### config.mk
export PLATFORM = ihp-sg13g2
export DESIGN_NAME = fetch_pc_unit
export DESIGN_NICKNAME = d
export VERILOG_FILES = /design/src/rtl/fetch_pc_unit.sv
export SDC_FILE = /design/constraint.sdc
export NUM_CORES = 1
export LEC_CHECK = 0
export BUFFER_PORTS_ARGS = -buffer_cell sg13g2_buf_1
export CAP_MARGIN = 25
export CORE_MARGIN = 17
export CORE_UTILIZATION = 57
export DETAILED_ROUTE_END_ITERATION = 12
export PLACE_DENSITY = 0.91
export SLEW_MARGIN = 20
export SYNTH_ARGS = -nofsm -noshare
export SYNTH_HDL_FRONTEND = slang
export SYNTH_SLANG_ARGS = --single-unit
export TNS_END_PERCENT = 20
### constraint.sdc
create_clock -name clk -period 2.25 [get_ports clk]
set_input_delay 0.45 -clock clk [delete_from_list [all_inputs] [get_ports clk]]
set_output_delay 0.45 -clock clk [all_outputs]
set_load 0.01 [all_outputs]
### src/rtl/fetch_pc_unit.sv
// MIPS instruction-fetch stage: PC register, next-PC mux, IF/ID register and
// saturating stall/flush counters. One BOOT cycle follows every reset.
module fetch_pc_unit #(
    parameter logic [31:0] RESET_PC  = 32'h0000_0000,
    parameter logic [31:0] NOP_INSTR = 32'h0000_0000,
    parameter int unsigned CNT_W     = 16
) (
    input  logic             clk,
    input  logic             rst,
    input  logic             pc_en,
    input  logic             fd_en,
    input  logic             fd_flush,
    input  logic [1:0]       pc_sel,
    input  logic [31:0]      reg_target,
    input  logic [31:0]      br_target,
    output logic [31:0]      imem_addr,
    input  logic [31:0]      imem_rdata,
    output logic [31:0]      pc,
    output logic [31:0]      fd_ir,
    output logic [31:0]      fd_pc4,
    output logic             fd_valid,
    output logic [CNT_W-1:0] stall_cnt,
    output logic [CNT_W-1:0] flush_cnt
);

    typedef enum logic [0:0] {StBoot, StRun} state_e;

    state_e           state_q, state_d;
    logic [31:0]      pc_q, pc_d;
    logic [31:0]      fd_ir_q, fd_ir_d;
    logic [31:0]      fd_pc4_q, fd_pc4_d;
    logic             fd_valid_q, fd_valid_d;
    logic [CNT_W-1:0] stall_cnt_q, stall_cnt_d;
    logic [CNT_W-1:0] flush_cnt_q, flush_cnt_d;

    logic [31:0] pc_plus4;
    logic [31:0] jump_target;

    assign pc_plus4    = pc_q + 32'd4;
    // Jump target comes from the IF/ID copy of the jump, not the word being fetched.
    assign jump_target = {fd_pc4_q[31:28], fd_ir_q[25:0], 2'b00};

    always_comb begin
        state_d     = state_q;
        pc_d        = pc_q;
        fd_ir_d     = fd_ir_q;
        fd_pc4_d    = fd_pc4_q;
        fd_valid_d  = fd_valid_q;
        stall_cnt_d = stall_cnt_q;
        flush_cnt_d = flush_cnt_q;

        unique case (state_q)
            StBoot: begin
                state_d = StRun;
            end
            StRun: begin
                // A taken branch wins over a load-use stall.
                if (pc_sel == 2'd3) begin
                    pc_d = br_target;
                end else if (!pc_en) begin
                    pc_d = pc_q;
                end else if (pc_sel == 2'd2) begin
                    pc_d = jump_target;
                end else if (pc_sel == 2'd1) begin
                    pc_d = reg_target;
                end else begin
                    pc_d = pc_plus4;
                end

                if (fd_flush) begin
                    fd_ir_d    = NOP_INSTR;
                    fd_pc4_d   = 32'd0;
                    fd_valid_d = 1'b0;
                end else if (fd_en) begin
                    fd_ir_d    = imem_rdata;
                    fd_pc4_d   = pc_plus4;
                    fd_valid_d = 1'b1;
                end

                if (!pc_en && (stall_cnt_q != {CNT_W{1'b1}})) begin
                    stall_cnt_d = stall_cnt_q + CNT_W'(1);
                end
                if (fd_flush && (flush_cnt_q != {CNT_W{1'b1}})) begin
                    flush_cnt_d = flush_cnt_q + CNT_W'(1);
                end
            end
            default: begin
                state_d = StBoot;
            end
        endcase
    end

    always_ff @(posedge clk) begin
        if (rst) begin
            state_q     <= StBoot;
            pc_q        <= RESET_PC;
            fd_ir_q     <= NOP_INSTR;
            fd_pc4_q    <= 32'd0;
            fd_valid_q  <= 1'b0;
            stall_cnt_q <= '0;
            flush_cnt_q <= '0;
        end else begin
            state_q     <= state_d;
            pc_q        <= pc_d;
            fd_ir_q     <= fd_ir_d;
            fd_pc4_q    <= fd_pc4_d;
            fd_valid_q  <= fd_valid_d;
            stall_cnt_q <= stall_cnt_d;
            flush_cnt_q <= flush_cnt_d;
        end
    end

    assign imem_addr = pc_q;
    assign pc        = pc_q;
    assign fd_ir     = fd_ir_q;
    assign fd_pc4    = fd_pc4_q;
    assign fd_valid  = fd_valid_q;
    assign stall_cnt = stall_cnt_q;
    assign flush_cnt = flush_cnt_q;

endmodule

==> results of run 1 <==
synthesized netlist by cell type, drive strengths merged, types with 13 or more instances:
| cell type | number |
|---|---|
| xnor2 | 39 |
| nor2 | 104 |
| buf | 115 |
| a21oi | 37 |
| a22oi | 76 |
| inv | 28 |
| nor3 | 28 |
| nand2 | 55 |
| o21ai | 47 |
| nand4 | 18 |
| nor4 | 27 |
| and2 | 13 |
| nand3 | 32 |
| dfrbpq | 130 |
| mux2 | 30 |
kinds of logic after synthesis:
group                     count (synthesis)  share of synthesized area (%)
DFF                                     130                           46.1
muxes                                    35                           5.32
buffers and inverters                   143                           9.13
xor gates and xnor gates                 45                           4.73
AOI/OAI and AO/OA                       177                           13.1
and+or+nand+nor                         325                           21.5
other                                     1                         0.0526
critical path, delay by kind of cell, from the launching register on:
family                 cells  cell delay [ns]
DFF                        1             0.27
buffers and inverters      2             0.34
and+or+nand+nor            5             1.10
layout by cell type, fill, tap and decap left out, drive strengths merged, types with 5 or more instances in the layout:
cell	n
nor2	104
or2	5
nand3b	8
a21o	10
inv	30
nand2b	7
xor2	6
nor3	28
mux2	30
and2	13
mux4	5
buf	401
tiehi	130
nand2	55
a22oi	76
dfrbpq	130
and4	5
a21oi	37
o21ai	47
nand3	32
a221oi	7
nor2b	11
nor4	27
xnor2	39
nand4	18
sequential cells by signal (all words and copies together) (netlist names):
register   cells
fd_valid       1
stall_cnt     16
imem_addr     32
fd_pc4        32
state_q        1
flush_cnt     16
fd_ir         32
metal layers:
layer   track usage [%]  routed length, um  vias up
Metal5                0                 25        -
Metal4            0.508               2040        4
Metal3             18.8              14800      316
Metal2             34.2              18000     3455
Metal1                -                  -     3794
power groups by stage:
stage / logic, mW / registers [mW] / clock network (mW)
after detailed placement: 0.381 / 3.27 / 0
after global routing: 0.435 / 3.25 / 3.09
after floorplan: 0.254 / 3.26 / 0
final: 0.394 / 3.24 / 2.95
after CTS: 0.386 / 3.24 / 2.97
after global placement: 0.373 / 3.26 / 0
metrics by stage:
stage | instances | util [%] | area [um2] | power (mW) | hold WS (ns)
6_report | 1273 | 75.6 | 17700 | 6.59 | 0.265
5_1_grt | 1273 | 75.6 | 17700 | 6.77 | 0.241
4_1_cts | 1273 | 75.6 | 17700 | 6.60 | 0.241
3_5_place_dp | 1222 | 69.1 | 16200 | 3.65 | 0.274
3_3_place_gp | 1222 | 69.1 | 16200 | 3.64 | 0.271
2_1_floorplan | 985 | - | 14700 | 3.51 | 0.287
worst paths after layout:
path,endpoint,slack (ns),cells after the start
setup reg to reg,imem_addr[24],0.41,7
hold reg to reg,fd_pc4[11],0.28,2
hold / removal,fd_ir[2],0.26,3
setup / recovery,imem_addr[24],0.41,7
final cells by class:
type	count	area, um2	area share [%]
Timing Repair Buffer	352	2560	14.5
Multi-Input combinational cell	582	6170	34.8
Inverter	28	152	0.860
Clock buffer	49	1500	8.49
Sequential cell	130	6370	36.0
Tie cell	130	943	5.33
Clock inverter	2	10.9	0.0615
==> qor.txt, run 1 <==
CP Class: reg -> reg
worst skew pair latency: 0.36 ns
FMAX: 543 MHz
final period utilization: 81.8%
failing checks: max-fanout violations
htree depth: 5
initial antenna violation count: 0
RSZ-0062 raised after global routing: false
Placement Setup Slack: 0.385 ns
CP endpoint kind: flop
Vias/cell: 5.95
leakage power: 467 nW
crit-path max FO: 8
largest net degree at the start of global routing: 17
hold_buf cts: 0
Synth Register Bits: 130
# Max-Cap Violations: 0
min cycle time layout: 1.84 ns
Worst path slowest cell: or3_1
clock root cell: buf_8
Final setup violation count: 0
sequential share of power: 49.2%
diode count: 0
Vias: 7569
routed len/inst: 27.4 um
Max VDD drop: 5580 uV
final wirelength: 34.9 mm
outcome: finished, violations left
Post-CTS Setup Repair Bufs: 0
Synth Flop Type: dfrbpq_1
clock sink total: 130
clock share of power: 44.8%
count of buffers from port buffering: 263
Final Hold Viols: 0
die area: 36000 um2
Slowest Stage Delay on Critical Path: 0.33 ns
Remaining Overflow, GRT: 0
Core ar.: 23400 um2
ANT nets after route: 0
Iteration-0 DRC Markers: 692
synth unique cells: 35
synth top area cells: dfrbpq_1 46%, a22oi_1 6.0%, nor2_1 5.4%
number of gates resized after CTS: 0
fin nets: 1376
fin. max-slew vios: 0
RR Startpoint: imem_addr[10]
final RePlAce weighted congestion: 0.600
P_sw: 1.14 mW
fraction of power spent switching nets: 17.2%
# fillers: 1012
Syn Area/Cell: 16.1 um2
top cell type by total area after synthesis: dfrbpq_1
Syn. warnings: 1
max-fanout violation count: 1
DP HPWL: 27.7 mm
layout cell share with drive strength beyond 1: 4.95%
Logic pwr share: 6.0%
P_int: 5.45 mW
Initial Util: 58.9%
Seq/Total Area, Yosys: 46.1%
die width: 190 um
Cells after Synth: 856
Max clock buf depth: 3
Hold WC Path Type: in -> reg
first-pass GRT wire length: 53.7 mm
CTS tree: built
critical-path cell list: nand3_1 -> or3_1 -> buf_1 -> buf_1 -> nor4_2 -> nand4_1 -> nand3_1
Hold Path Origin: imem_rdata[2]
PnR worst setup slack: 0.409 ns
Slew headroom: 82.2%
power density over the cells: 372 nW/um2
vias in the first global route: 7493
Area Overhead vs Synth: 28.3%
worst-margin pin slew: 0.447 ns
DR DRC count: 0
row count: 40
Data required, critical path: 2.49 ns
Synth top area share: 46.1%
GRT Util Overall: 12.9%
io pins: 264
worst path arrival time: 2.08 ns
Clock Skews: 0.00530 ns
First-pass DRT Iterations: 4
TritonCTS buffer count: 49
setup TNS: 0 ns
Crit. Startpoint: imem_addr[10]
Tap Count: 0
crit path launch type: flop
CTS clock-pin slew for the worst setup and hold paths: 0.03 ns
Synth Cell Area: 13800 um2
Die H: 190 um
Note: power is estimated with default switching activity, not from simulation.
==> run 2: changes to the inputs <==
--- a/config.mk
+++ b/config.mk
@@ -5,12 +5,13 @@
 export SDC_FILE = /design/constraint.sdc
 export NUM_CORES = 1
 export LEC_CHECK = 0
+export ABC_AREA = 1
 export BUFFER_PORTS_ARGS = -buffer_cell sg13g2_buf_1
 export CAP_MARGIN = 25
 export CORE_MARGIN = 17
-export CORE_UTILIZATION = 57
+export CORE_UTILIZATION = 51
 export DETAILED_ROUTE_END_ITERATION = 12
-export PLACE_DENSITY = 0.91
+export PLACE_DENSITY = 0.85
 export SLEW_MARGIN = 20
 export SYNTH_ARGS = -nofsm -noshare
 export SYNTH_HDL_FRONTEND = slang
==> constraint.sdc (replaced) <==
create_clock -name clk -period 1.7 [get_ports clk]
set_input_delay 0.34 -clock clk [delete_from_list [all_inputs] [get_ports clk]]
set_output_delay 0.34 -clock clk [all_outputs]
set_load 0.01 [all_outputs]
==> qor.txt, run 2 <==
Syn. warnings: 1 (unchanged)
Final Util: 74.6% (was 75.6%)
P_sw: 1.61 mW (was 1.14 mW)
max-fanout violation count: 1 (unchanged)
Area Overhead vs Synth: 42.3% (was 28.3%)
failing checks: max-fanout violations, negative setup slack (was max-fanout violations)
Tap Count: 0 (unchanged)
Synth Register Bits: 130 (unchanged)
sequential share of power: 48.5% (was 49.2%)
Seq/Total Area, Yosys: 52.0% (was 46.1%)
Slew headroom: 86.4% (was 82.2%)
final wirelength: 35.0 mm (was 34.9 mm)
diode count: 0 (unchanged)
power density over the cells: 512 nW/um2 (was 372 nW/um2)
clock sink total: 130 (unchanged)
outcome: finished, violations left (unchanged)
Remaining Overflow, GRT: 0 (unchanged)
die width: 189 um (was 190 um)
Synth Flop Type: dfrbpq_1 (unchanged)
Max VDD drop: 20400 uV (was 5580 uV)
PnR worst setup slack: -0.518 ns (was 0.409 ns)
xor-xnor portion of the synthesized cell area: 2.25% (was 4.73%)
fin. max-slew vios: 0 (unchanged)
FMAX: 451 MHz (was 543 MHz)
Synth top area share: 52.0% (was 46.1%)
Iteration-0 DRC Markers: 558 (was 692)
die area: 35700 um2 (was 36000 um2)
most frequent cell after synthesis: dfrbpq_1 (unchanged)
CP Class: reg -> reg (unchanged)
Design Power: 8.93 mW (was 6.59 mW)
final period utilization: 130% (was 81.8%)
fraction of power spent switching nets: 18.0% (was 17.2%)
setup TNS: -12.29 ns (was 0 ns)
largest family of logic cells by synthesized area: simple AND/OR/NAND/NOR gates (unchanged)
largest net degree at the start of global routing: 17 (unchanged)
Max clock buf depth: 3 (unchanged)
Slowest Stage Delay on Critical Path: 0.19 ns (was 0.33 ns)
CP bufs+invs: 2 (unchanged)
top cells by count, synth: 130 x dfrbpq_1, 100 x nand2_1, 93 x nor2_1, 90 x nor2b_1, 79 x buf_1 (was 130 x dfrbpq_1, 103 x nor2_1, 81 x buf_1, 76 x a22oi_1, 55 x nand2_1)
most used cell, CP: nor3_2
Initial Util: 52.4% (was 58.9%)
CTS clock-pin slew for the worst setup and hold paths: 0.03 ns (about the same)
DR DRC count: 0 (unchanged)
row count: 40 (unchanged)
GR Util Metal4: 0.835% (was 0.508%)
RSZ-0062 raised after global routing: true (was false)
htree depth: 5 (unchanged)
final RePlAce weighted congestion: 0.594 (was 0.600)
CP top delay family: simple AND/OR/NAND/NOR gates (unchanged)
CP endpoint kind: flop (unchanged)
Hold WC Path Type: in -> reg (unchanged)
Final Instance Area: 17400 um2 (was 17700 um2)
Syn Area/Cell: 15.1 um2 (was 16.1 um2)
clock root cell: buf_8 (unchanged)
worst path arrival time: 2.45 ns (was 2.08 ns)
# fillers: 1059 (was 1012)
Most Crowded Layer GR: Metal2 (unchanged)
layout cell share with drive strength beyond 1: 9.56% (was 4.95%)
DP HPWL: 27.0 mm (was 27.7 mm)
Metal2 Use GR: 33.0% (was 34.2%)
Data required, critical path: 1.94 ns (was 2.49 ns)
clock share of power: 44.2% (was 44.8%)
Vias/cell: 5.43 (was 5.95)
P_int: 7.32 mW (was 5.45 mW)
fin nets: 1430 (was 1376)
Vias: 7210 (was 7569)
# Max-Cap Violations: 0 (unchanged)
most frequent cells in the layout: 400 x buf_1, 130 x tiehi, 123 x dfrbpq_1 (was 350 x buf_1, 130 x dfrbpq_1, 130 x tiehi)
worst skew pair latency: 0.37 ns (was 0.36 ns)
top cell type by total area after synthesis: dfrbpq_1 (unchanged)
TritonCTS buffer count: 49 (unchanged)
proportion of synthesized area in mux cells: 0% (was 5.32%)
Final Hold Viols: 0 (unchanged)
initial antenna violation count: 0 (unchanged)
post-synthesis compound-gate area fraction: 12.5% (was 13.1%)
Worst path slowest cell: dfrbpq_2 (was or3_1)
GRT Util Overall: 12.9% (about the same)
Clock Skews: 0.00631 ns (was 0.00530 ns)
CTS tree: built (unchanged)
leakage power: 482 nW (was 467 nW)
Die H: 189 um (was 190 um)
simple-gate share of the synthesized area: 26.3% (was 21.5%)
First-pass DRT Iterations: 5 (was 4)
placed cell areas: 15700 um2 (was 16200 um2)
routed len/inst: 26.3 um (was 27.4 um)
Cells after Synth: 809 (was 856)
commonest non-fill, non-tap cell in the layout: buf_1 (unchanged)
crit path launch type: flop (unchanged)
critical-path cell list: nand2_2 -> nor3_2 -> nand4_1 -> buf_2 -> nor3_2 -> nand4_1 -> nor3_2 -> nand4_1 -> nor3_2 -> nand4_1 -> nor3_2 -> nand2_2 -> inv_2 -> nand2_2 -> xnor2_1 -> nand2_1 -> a21oi_1 (was nand3_1 -> or3_1 -> buf_1 -> buf_1 -> nor4_2 -> nand4_1 -> nand3_1)
ANT nets after route: 0 (unchanged)
Synth Cell Area: 12300 um2 (was 13800 um2)
Metal3 track demand over resource: 19.6% (was 18.8%)
io pins: 264 (unchanged)
synth unique cells: 27 (was 35)
Logic pwr share: 7.3% (was 6.0%)
count of buffers from port buffering: 263 (unchanged)
first-pass GRT wire length: 52.2 mm (was 53.7 mm)
worst-margin pin slew: 0.340 ns (was 0.447 ns)
Final setup violation count: 53 (was 0)
synth top area cells: dfrbpq_1 52%, nor2b_1 6.7%, nand2_1 5.9% (was dfrbpq_1 46%, a22oi_1 6.0%, nor2_1 5.4%)
vias in the first global route: 7436 (was 7493)
crit-path max FO: 3 (was 8)
min cycle time layout: 2.22 ns (was 1.84 ns)
Fin Hold WS: 0.161 ns (was 0.265 ns)
Core ar.: 23400 um2 (about the same)
## run 2: changes by cell type in the layout (fill, tap and decap cells not counted), moves of 14 or more
cell     previous run  this run
a21oi_1            37        52
a22oi_1            76        38
buf_1             350       400
inv_1              30        44
mux2_1             30         0
nand2_1            55        92
nand3_1            32        13
nor2_1            103        83
nor2b_1            11        82
xnor2_1            39        16
## run 2: power by group through the flow
stage	clock (mW)	combinational, mW	sequential, mW
2_1_floorplan	0	0.325	4.37
3_3_place_gp	0	0.608	4.35
3_5_place_dp	0	0.618	4.36
4_1_cts	3.95	0.628	4.33
5_1_grt	4.11	0.720	4.34
6_report	3.95	0.652	4.33
## run 2: per-layer routing
metal	share of wire [%]	wire length, um	up-vias
Metal2	51	18000	3240
Metal4	5.7	2010	2
Metal3	43	15000	268
Metal1	-	-	3700
Metal5	0.023	8	-
## run 2: cell families (layout without fill, tap and decap cells)
family,Yosys count,after routing
buf+inv,128,518
compound gates,150,150
xor+xnor,19,19
simple gates,381,381
flops,130,130
other cells,1,130
## run 2: stage by stage
stage | std cells | setup WS (ns)
after global placement | 1262 | -0.365
after floorplan | 938 | -0.755
after CTS | 1335 | -0.492
after detailed placement | 1262 | -0.466
final | 1328 | -0.518
after global routing | 1328 | -0.702
## run 2: cell type report
cell class	instances	area, um2	area share (%)
flip-flops and latches	130	6380	36.6
multi-input cells	550	5170	29.6
repair buffers	419	3160	18.1
clock buffers	50	1510	8.66
tie cells	130	943	5.41
inverters	47	265	1.52
clock inverters	2	10.9	0.0624
## run 2: path summary, 6_finish.rpt
kind	endpoint	slack (ns)	start	cells past startpoint
hold reg to reg	fd_pc4[6]	0.30	fd_pc4[6]	2
setup reg to reg	fd_pc4[31]	-0.52	imem_addr[2]	17
hold / removal	fd_ir[24]	0.16	imem_rdata[24]	3
setup / recovery	fd_pc4[31]	-0.52	imem_addr[2]	17
## run 2: what timing repair did
item / 4_1_cts / 5_1_grt
hold buffers: 0 / 0
endpoints found under the setup margin: 56 / 75
setup buffers: 21 / 9
pin swaps: 11 / 9
resized for setup: 17 / 31
## run 2: worst register-to-register path, stage delays in order (launching register included)
cell      delay [ns]
dfrbpq_2        0.19
nand2_2         0.09
nor3_2          0.10
nand4_1         0.10
buf_2           0.12
nor3_2          0.09
nand4_1         0.17
nor3_2          0.12
nand4_1         0.17
nor3_2          0.12
nand4_1         0.17
nor3_2          0.16
nand2_2         0.11
inv_2           0.05
nand2_2         0.07
xnor2_1         0.11
nand2_1         0.08
a21oi_1         0.08
